`config.mk`:
```
export PLATFORM = asap7
export DESIGN_NAME = stage1_inv
export DESIGN_NICKNAME = d
export VERILOG_FILES = /design/src/rtl/stage1_pkg.sv /design/src/rtl/stage1_inv.sv
export SDC_FILE = /design/constraint.sdc
export NUM_CORES = 1
export LEC_CHECK = 0
export ABC_AREA = 1
export BUFFER_PORTS_ARGS = -buffer_cell BUFx2_ASAP7_75t_R
export CAP_MARGIN = 20
export CELL_PAD_IN_SITES_DETAIL_PLACEMENT = 0
export CELL_PAD_IN_SITES_GLOBAL_PLACEMENT = 2
export CORE_MARGIN = 1
export CORE_UTILIZATION = 25
export CORNER = TC
export CTS_BUF_LIST = BUFx8_ASAP7_75t_R
export CTS_CLUSTER_SIZE = 20
export DETAILED_ROUTE_END_ITERATION = 8
export MAX_ROUTING_LAYER = M5
export PLACE_DENSITY_LB_ADDON = 0.2
export SYNTH_ARGS = -nofsm -noshare
export SYNTH_HDL_FRONTEND = slang
export SYNTH_SLANG_ARGS = --single-unit
export TNS_END_PERCENT = 5
```
`constraint.sdc`:
```
# times in ps, capacitances in fF
create_clock -name clk1 -period 271 [get_ports clk1]
set_clock_uncertainty 10 [all_clocks]
set_input_delay 13.55 -clock clk1 [delete_from_list [all_inputs] [get_ports clk1]]
set_output_delay 13.55 -clock clk1 [all_outputs]
set_load 2 [all_outputs]
```
`src/rtl/stage1_pkg.sv`:
```
// Shared definitions for the stage-1 encrypt/decrypt pair.
package stage1_pkg;

   localparam int unsigned DATA_W = 16;
   localparam logic [15:0] STG1_OFFSET = 16'd3;

   // Location of the shift count inside key_bits
   localparam int unsigned KEY_SHIFT_HI = 4;
   localparam int unsigned KEY_SHIFT_LO = 2;
   localparam int unsigned KEY_SHIFT_W  = KEY_SHIFT_HI - KEY_SHIFT_LO + 1;

   typedef enum logic [0:0] {
      IDLE  = 1'b0,
      SHIFT = 1'b1
   } stg1_state_e;

endpackage

```
`src/rtl/stage1_inv.sv`:
```
// Stage-1 decrypt: out = (cipher - OFFSET) >> key_bits[4:2], shifted one bit per cycle.
// err reports any 1 shifted out, i.e. ciphertext the encryptor can never produce.
module stage1_inv
   import stage1_pkg::*;
#(
   parameter int unsigned DATA_W = stage1_pkg::DATA_W,
   parameter logic [DATA_W-1:0] OFFSET = DATA_W'(STG1_OFFSET)
) (
   input  logic              clk1,
   input  logic              rst,
   input  logic [4:0]        key_bits,
   input  logic [DATA_W-1:0] cipher_in,
   input  logic              ld,
   input  logic              start,
   output logic              busy,
   output logic              done,
   output logic [DATA_W-1:0] stg1_inv_out,
   output logic              err
);

   stg1_state_e            state_q, state_d;
   logic [DATA_W-1:0]      in_reg_q, in_reg_d;
   logic [DATA_W-1:0]      work_q, work_d;
   logic [KEY_SHIFT_W-1:0] cnt_q, cnt_d;
   logic                   err_acc_q, err_acc_d;
   logic [DATA_W-1:0]      out_q, out_d;
   logic                   err_q, err_d;
   logic                   done_q, done_d;
   logic                   busy_q, busy_d;

   // Next-state: IDLE loads/accepts, SHIFT drains one bit per cycle then publishes.
   always_comb begin
      state_d   = state_q;
      in_reg_d  = in_reg_q;
      work_d    = work_q;
      cnt_d     = cnt_q;
      err_acc_d = err_acc_q;
      out_d     = out_q;
      err_d     = err_q;
      done_d    = 1'b0;
      unique case (state_q)
         IDLE: begin
            if (ld) begin
               // ld wins; a simultaneous start is dropped
               in_reg_d = cipher_in;
            end else if (start) begin
               work_d    = in_reg_q - OFFSET;
               cnt_d     = key_bits[KEY_SHIFT_HI:KEY_SHIFT_LO];
               err_acc_d = 1'b0;
               state_d   = SHIFT;
            end
         end
         SHIFT: begin
            if (cnt_q != '0) begin
               work_d    = work_q >> 1;
               cnt_d     = cnt_q - 1'b1;
               err_acc_d = err_acc_q | work_q[0];
            end else begin
               out_d   = work_q;
               err_d   = err_acc_q;
               done_d  = 1'b1;
               state_d = IDLE;
            end
         end
         default: state_d = IDLE;
      endcase
      busy_d = (state_d == SHIFT);
   end

   // State and datapath registers, cleared asynchronously.
   always_ff @(posedge clk1 or posedge rst) begin
      if (rst) begin
         state_q   <= IDLE;
         in_reg_q  <= '0;
         work_q    <= '0;
         cnt_q     <= '0;
         err_acc_q <= 1'b0;
         out_q     <= '0;
         err_q     <= 1'b0;
         done_q    <= 1'b0;
         busy_q    <= 1'b0;
      end else begin
         state_q   <= state_d;
         in_reg_q  <= in_reg_d;
         work_q    <= work_d;
         cnt_q     <= cnt_d;
         err_acc_q <= err_acc_d;
         out_q     <= out_d;
         err_q     <= err_d;
         done_q    <= done_d;
         busy_q    <= busy_d;
      end
   end

   assign busy         = busy_q;
   assign done         = done_q;
   assign stg1_inv_out = out_q;
   assign err          = err_q;

endmodule
```
Word-level counts from Yosys, hierarchy flattened
Index checks and enable logic that the tools add are counted.
{"block": "op_classes", "n_bitwise": 3, "add_sub_neg": 2, "n_eq_ne": 3, "n_reduce_logical": 4, "n_mux": 18}
{"op": "2-to-1 mux 16 bit", "count": 3}
{"op": "case mux 16 bit (2 select lines)", "count": 1}
{"op": "subtractor 16 x 2 -> 16 bit (second input constant)", "count": 1}
{"op": "2-to-1 mux 3 bit", "count": 3}
{"op": "2-to-1 mux 1 bit", "count": 8}
{"op": "case mux 3 bit (2 select lines)", "count": 1}
{"op": "inequality test 2 bit (second input constant)", "count": 2}
{"op": "case mux 1 bit (2 select lines)", "count": 2}
{"op": "AND reduction 2 bit", "count": 2}
{"op": "AND reduction 3 bit", "count": 1}
{"op": "nonzero test 3 bit", "count": 1}
{"op": "subtractor 3 x 1 -> 3 bit (second input constant)", "count": 1}
{"op": "inequality test 2 x 1 -> 1 bit (second input constant)", "count": 1}
{"op": "inverter 1 bit", "count": 2}
{"op": "OR 1 bit", "count": 1}
{"block": "totals", "output_inout_bits": 19, "wordCells": 38, "inputBits": 25, "ff_bits": 55}

Logic depth before layout (Yosys ltp)
Gate-level depths: netlist (run 1).
{"block": "depth", "depth_word": 4, "mapped_depth": 8}

Worst setup path after synthesis (run 1)
OpenSTA, ideal clock, no wires.
{"block": "synth_path", "path_type": "register -> register", "startpoint": "register in_reg_q[9]", "endpoint": "register work_q[13]", "stages_incl_launch_ff": 8, "path_buffers": 0, "arrival_ps": 217.5, "path_slack_ps": 21.9, "cell_sequence": "DFFASRHQNx1 > NAND2x1 > NOR2x1 > NAND2x1 > OAI21x1 > NAND2x1 > OAI21x1 > NAND2x1"}
{"block": "synth_via", "elab_chain_cells": 4}
{"item": "start: declaration", "line": "stage1_inv.sv:22", "rtl": "logic [DATA_W-1:0] in_reg_q, in_reg_d;"}
{"item": "start signal: assignment", "line": "stage1_inv.sv:84", "rtl": "in_reg_q <= in_reg_d;"}
{"item": "subtractor 16 x 2 -> 16 bit", "line": "stage1_inv.sv:47", "rtl": "work_d = in_reg_q - OFFSET;"}
{"item": "2-to-1 mux 16 bit", "line": "stage1_inv.sv:46", "rtl": "end else if (start) begin"}
{"item": "2-to-1 mux 16 bit", "line": "stage1_inv.sv:43", "rtl": "if (ld) begin"}
{"item": "case mux 16 bit (2 select lines)", "line": "stage1_inv.sv:41", "rtl": "unique case (state_q)"}
{"item": "end signal: assignment", "line": "stage1_inv.sv:85", "rtl": "work_q <= work_d;"}
{"item": "end: declaration", "line": "stage1_inv.sv:23", "rtl": "logic [DATA_W-1:0] work_q, work_d;"}
Every way passes these cells. The select of a mux whose other input is x is not followed.
A chain may end at the register's enable or synchronous reset.

Worst setup path after layout (run 1)
{"block": "layout_path", "startpoint": "register in_reg_q[3]", "endpoint": "register work_q[9]"}
The elaborated chain is that of the path after synthesis.

==> impl_metrics.csv, run 1 <==
group,metric,value,unit
sta,tns,0,ps
sta,hold_viol,0,
yosys,synth_top_area_share,0.483,
route,vias,2863,
route,vias_per_cell,5.22,
power_and_ir_drop,switching_share,0.421,
clock_tree,cts_resized,0,
critical_path,cp.required,294,ps
floorplanning,die-area,229,um2
floorplanning,core_area,169,um2
power_and_ir_drop,p_leak,0.0349,uW
yosys,synthCells,308,
placed_design,place_congestion,0.527,
final_layout,design_area,55.7,um2
sta,max_slew_margin,0.702,
power_and_ir_drop,p_total,1430,uW
sta,max_freq,3890,MHz
yosys,synthArstFlopShare,1.00,
route,wire_per_inst,1.48,um
grt,grt_pass1_wl,1350,um
clock_tree,clock_latency,51,ps
critical_path,rrSetupSlack,14,ps
route,drt-m2-wl,384,um
run_status,status,"finished clean",
sta,final.min_clock_period,257,ps
power_and_ir_drop,p_comb_frac,0.528,
sta,rsz0062_at_grt,"false",
yosys,synth_seq_area_share,0.483,
route,highest_layer,"M5",
yosys,synth_area_per_cell,0.140,um2
yosys,ys_ff_latch,55,
clock_tree,cts-root-buf,"BUFx8",
grt,grt_max_degree,56,
floorplanning,ios,44,
floorplanning,initial_utilization,0.255,
power_and_ir_drop,seqPwrFrac,0.357,
clock_tree,clk_pin_slew,21,ps
grt,grt.overflow.total,0,
min_path,hp-class,"input pin to register",
sta,worst_pin_slew,95.4,ps
yosys,ys.flop_type,"DFFASRHQNx1",
grt,track_usage,0.0611,
power_and_ir_drop,p_sw,602,uW
final_layout,finalNetCount,476,
grt,grt_pass1_vias,2788,
clock_tree,cts_tree,"done",
route,ant_nets,0,
yosys,synth_area_leaders,"DFFASRHQNx1 (48%), AO21x1 (13%), NOR2x1 (11%), OAI21x1 (5.4%), NAND2x1 (5.3%)",
placed_design,place_area,51.6,um2
clock_tree,cts.sinks,55,
critical_path,crit_path_end_kind,"register",
yosys,synth_most_common_cell,"AO21x1",
yosys,syn_area,43.1,um2
power_and_ir_drop,p_per_area,25700,nW/um2
clock_tree,cts_setup_buffers,0,
clock_tree,numCtsBuffers,5,
placed_design,io_buffers,41,
critical_path,cp.arrival,281,ps
final_layout,layout-drive-gt1-share,0.285,
critical_path,cp-start-kind,"register",
final_layout,area_delta_synth_final,29.2,%
final_layout,antenna_cells,0,
route,dr_wl_m4,38,um
route,drt-initial-drc-count,53,
clock_tree,cts.htree.levels,2,
critical_path,cp_max_fo,7,
power_and_ir_drop,internal_power,827,uW
route,drc_errors,0,
clock_tree,cts_buffer_depth,2,
yosys,synthTopCellsByCount,"AO21x1 (63), DFFASRHQNx1 (55), NOR2x1 (54)",
yosys,yosysTopAreaCell,"DFFASRHQNx1",
route,wl_m3,362,um
floorplanning,die_x,15.1,um
floorplanning,die_height,15.1,um
sta,setup_violations,0,
power_and_ir_drop,clkPwrFrac,0.115,
route,dr.pass1.iters,2,
sta,slew_violations,0,
sta,whs,3.94,ps
critical_path,path_class,"register to register",
floorplanning,std_cell_rows,48,
placed_design,dp.final_hpwl,588,um
flow_run,maxCapViolCount,0,
route,drt_wl_total,809,um
power_and_ir_drop,ir_worst_vdd,4.65,mV
sta,period_share,0.948,
yosys,ys_types,27,
yosys,yosysWarnings,1,
## cell usage in the layout (no fill, tap or decap), drive strengths merged, types with 2 or more instances in the layout
| master | netlist | final |
|---|---|---|
| BUF | 15 | 103 |
| AO21 | 65 | 65 |
| NOR2 | 56 | 56 |
| DFFASRHQN | 55 | 55 |
| TIEHI | 1 | 55 |
| INV | 37 | 39 |
| NAND2 | 28 | 28 |
| OAI21 | 20 | 20 |
| OA21 | 7 | 7 |
| AOI21 | 7 | 7 |
| AND2 | 5 | 5 |
| AND3 | 4 | 4 |
| AND4 | 2 | 2 |
## worst max-delay path, stage by stage, from the launching register on
cell	delay (ps)
DFFASRHQNx1	77
NAND2x1	20
NOR2x1	30
NAND2x2	35
NOR2x1	23
NOR2x1	15
NOR2x1	14
OAI21x1	13
## final timing paths
check	cells past startpoint	from	end
min in group asynchronous	5	rst	in_reg_q[1]
max reg2reg	7	in_reg_q[3]	work_q[9]
max	7	in_reg_q[3]	work_q[9]
min	4	cipher_in[13]	in_reg_q[13]
min reg2reg	1	cnt_q[1]	cnt_q[1]
max in group asynchronous	5	rst	stg1_inv_out[9]
## metal layers
layer | GRT usage | up-vias
M1 | - | 1214
M2 | 0.113 | 1561
M3 | 0.0858 | 66
M4 | 0.0175 | 22
M5 | 0.0146 | 0
M6 | - | 0
M7 | - | -
## cell families after synthesis
kind of cell / count (synthesis) / share of synthesized area
other: 1 / 0.00101
buffers and inverters: 52 / 0.0717
AO/OA/AOI/OAI: 101 / 0.229
flip-flops: 55 / 0.483
AND/OR/NAND/NOR: 98 / 0.211
XOR/XNOR: 1 / 0.00372
## power by group through the flow
stage               Clock, uW  Combinational (uW)  Sequential, uW
finish                    165                 755             510
floorplan                   0                 635             508
detailed placement          0                 757             520
global placement            0                 753             519
global route              178                 805             521
CTS                       170                 768             513
## area by class of cell
type / instances / area (um2)
fill: 892 / 114
tie: 55 / 2.41
inverter: 37 / 1.69
multi-input combinational: 200 / 19.1
sequential: 55 / 20.8
tap: 96 / 2.80
clock buffer: 6 / 1.05
timing repair buffer: 97 / 7.60
clock inverter: 2 / 0.190
## registers in the layout (all words and copies together), names as in the netlist
register / cells
cnt_q: 3
work_q: 16
stg1_inv_out: 16
done: 1
err: 1
busy: 1
err_acc_q: 1
in_reg_q: 16
## stage by stage
stage                     setup slack [ps]  utilization  cells
after floorplan                       21.9            -    362
after global placement                14.9        0.304    500
final                                 14.0        0.329    548
after CTS                             12.6        0.329    548
after global routing                  1.89        0.329    548
after detailed placement              13.9        0.304    500
## timing repair
| item | 4_1_cts | 5_1_grt |
|---|---|---|
| hold buffers | 40 | 0 |
| endpoints found under the hold margin | 74 | 0 |
| setup endpoints to repair | 0 | 0 |
(Power assumes the default switching activity.)
==> run 2: changes to the inputs <==
--- a/config.mk
+++ b/config.mk
@@ -16,6 +16,7 @@
 export CTS_BUF_LIST = BUFx8_ASAP7_75t_R
 export CTS_CLUSTER_SIZE = 20
 export DETAILED_ROUTE_END_ITERATION = 8
+export GPL_TIMING_DRIVEN = 0
 export MAX_ROUTING_LAYER = M5
 export PLACE_DENSITY_LB_ADDON = 0.2
 export SYNTH_ARGS = -nofsm -noshare
==> run 2 against run 1 <==
  * Sequential power about the same
  * Critical path depth unchanged
  * Global-route usage is 0.50 points higher
  * Power grew 0.44%
  * Combinational power increased by 1%
  * Die area stayed put
  * Clock-buffer cell count decreased by 1
  * Flip-flop and latch count is the same
  * Cell area is 1.8% higher
  * Critical endpoint unchanged
  * Largest power group unchanged
  * Highest routed layer unchanged
==> impl_metrics.csv, run 2 (synthesized netlist as in run 1, its figures left out) <==
group,metric,value,unit
grt,grt_pass1_vias,2918,
grt,grt.overflow.total,0,
critical_path,crit_chain,"NOR2x2, NOR2x1, NAND2x2, NOR2x1, NOR2x1, NOR2x1, OAI21x1",
clock_tree,cts.htree.levels,2,
floorplanning,core_area,169,um2
route,vias,2951,
critical_path,path_class,"register to register",
grt,grt_pass1_wl,1440,um
critical_path,crit_family,"simple AND/OR/NAND/NOR gates",
floorplanning,initial_utilization,0.255,
flow_run,maxCapViolCount,0,
critical_path,cp_max_fo,7,
clock_tree,numCtsBuffers,5,
critical_path,crit_path_end_kind,"register",
critical_path,cp.arrival,286,ps
power_and_ir_drop,p_sw,616,uW
critical_path,worstSetupEndpoint,"work_q[9]",
final_layout,design_area,56.7,um2
critical_path,r2r-start,"in_reg_q[1]",
final_layout,multiInputGateArea,19.2,um2
power_and_ir_drop,seqPwrFrac,0.358,
route,drt-initial-drc-count,44,
sta,max_freq,3810,MHz
sta,period_share,0.969,
power_and_ir_drop,clkPwrFrac,0.110,
sta,hold_viol,0,
power_and_ir_drop,p_comb_frac,0.532,
sta,final.min_clock_period,263,ps
placed_design,dp.final_hpwl,673,um
critical_path,cpMostUsedCell,"NOR2x1",
grt,track_usage,0.0661,
final_layout,fillers,891,
critical_path,r2r-end,"work_q[9]",
route,ant_nets,0,
critical_path,rrSetupSlack,8,ps
sta,max_slew_margin,0.789,
critical_path,r2r_cells,7,
route,vias_per_cell,5.32,
final_layout,final_cells,555,
route,drc_errors,0,
power_and_ir_drop,p_total,1440,uW
placed_design,post-place-cells,501,
critical_path,critical_path_depth,7,
power_and_ir_drop,switching_share,0.429,
clock_tree,cts.sinks,55,
sta,rsz0062_at_grt,"true",
final_layout,finalNetCount,483,
clock_tree,cts_tree,"done",
critical_path,cp_slowest_stage_delay,77,ps
clock_tree,clock_latency,52,ps
final_layout,final_cell_mix,"BUFx2 (92), AO21x1 (63), DFFASRHQNx1 (55), TIEHIx1 (55), NOR2x1 (54)",
route,wire_per_inst,1.56,um
floorplanning,std_cell_rows,48,
power_and_ir_drop,p_per_area,25300,nW/um2
clock_tree,clk_pin_slew,21,ps
critical_path,cp-start-kind,"register",
run_status,status,"finished clean",
critical_path,cp.required,295,ps
power_and_ir_drop,internal_power,820,uW
final_layout,layout_commonest_cell,"BUFx2",
power_and_ir_drop,p_leak,0.0359,uW
sta,slew_violations,0,
floorplanning,ios,44,
critical_path,critPathBufInv,0,
floorplanning,die_height,15.1,um
clock_tree,cts_buffer_depth,2,
clock_tree,cts-root-buf,"BUFx8",
placed_design,place_congestion,0.597,
floorplanning,die-area,229,um2
min_path,hp-class,"input pin to register",
placed_design,dp_slack,-1.76,ps
placed_design,place_area,51.9,um2
sta,post-route-worst-setup-slack,8.46,ps
floorplanning,die_x,15.1,um
final_layout,layout-drive-gt1-share,0.298,
route,drt_wl_total,868,um
final_layout,area_delta_synth_final,31.5,%
sta,worst_pin_slew,67.6,ps
power_and_ir_drop,ir_worst_vdd,4.43,mV
route,dr.pass1.iters,4,
critical_path,cp_slowest_cell,"DFFASRHQNx1",
placed_design,io_buffers,41,
critical_path,startpoint,"in_reg_q[1]",
sta,setup_violations,0,
final_layout,area.sequential,20.8,um2
final_layout,antenna_cells,0,
grt,grt_max_degree,27,
## run 2: metal layers
layer,GRT usage,wire (um),vias to the layer above
M7,-,0,-
M6,-,0,0
M5,0.0170,25,0
M4,0.0146,38,23
M3,0.0993,414,83
M2,0.117,389,1617
M1,-,-,1228
## run 2: cell type report
| class | instances | area share |
|---|---|---|
| tie | 55 | 0.0424 |
| clock buffer | 5 | 0.0154 |
| clock inverter | 3 | 0.00849 |
| inverter | 37 | 0.0298 |
| multi-input combinational | 200 | 0.339 |
| buffer | 15 | 0.0249 |
| timing repair buffer | 89 | 0.123 |
| sequential | 55 | 0.368 |
| tap | 96 | 0.0494 |
## run 2: how the worst min path moves through the flow
stage                        from  slack, ps            to  depth (start not counted)
floorplan             key_bits[3]         11      cnt_q[1]                          2
global placement    cipher_in[15]         28  in_reg_q[15]                          2
detailed placement            rst         23   in_reg_q[2]                          2
CTS                 cipher_in[15]          2  in_reg_q[15]                          4
global route         cipher_in[2]          2   in_reg_q[2]                          4
finish               cipher_in[2]          4   in_reg_q[2]                          4
## run 2: worst min-delay path: cells and delay by family
family | cells | cell delay, ps
buffers and inverters | 3 | 48
AO/OA/AOI/OAI | 1 | 19
## run 2: stage by stage
stage	setup TNS [ps]	util	hold WS, ps
after global routing	-2.50	0.335	1.54
after detailed placement	-1.94	0.306	22.5
after CTS	0	0.333	1.88
final	0	0.335	3.72
after global placement	-1.57	0.303	28.1
after floorplan	0	-	10.8
## run 2: repair_timing
item	4_1_cts	5_1_grt
hold buffers	42	0
pin swaps	0	1
hold endpoints to repair	34	0
endpoints found under the setup margin	1	4
gates resized for setup	0	1
setup buffers	1	3
## run 2: power groups by stage
stage	clock network, uW	registers (uW)	logic (uW)
floorplan	0	508	635
global placement	0	525	744
detailed placement	0	524	749
CTS	163	515	767
global route	170	524	818
finish	158	513	764
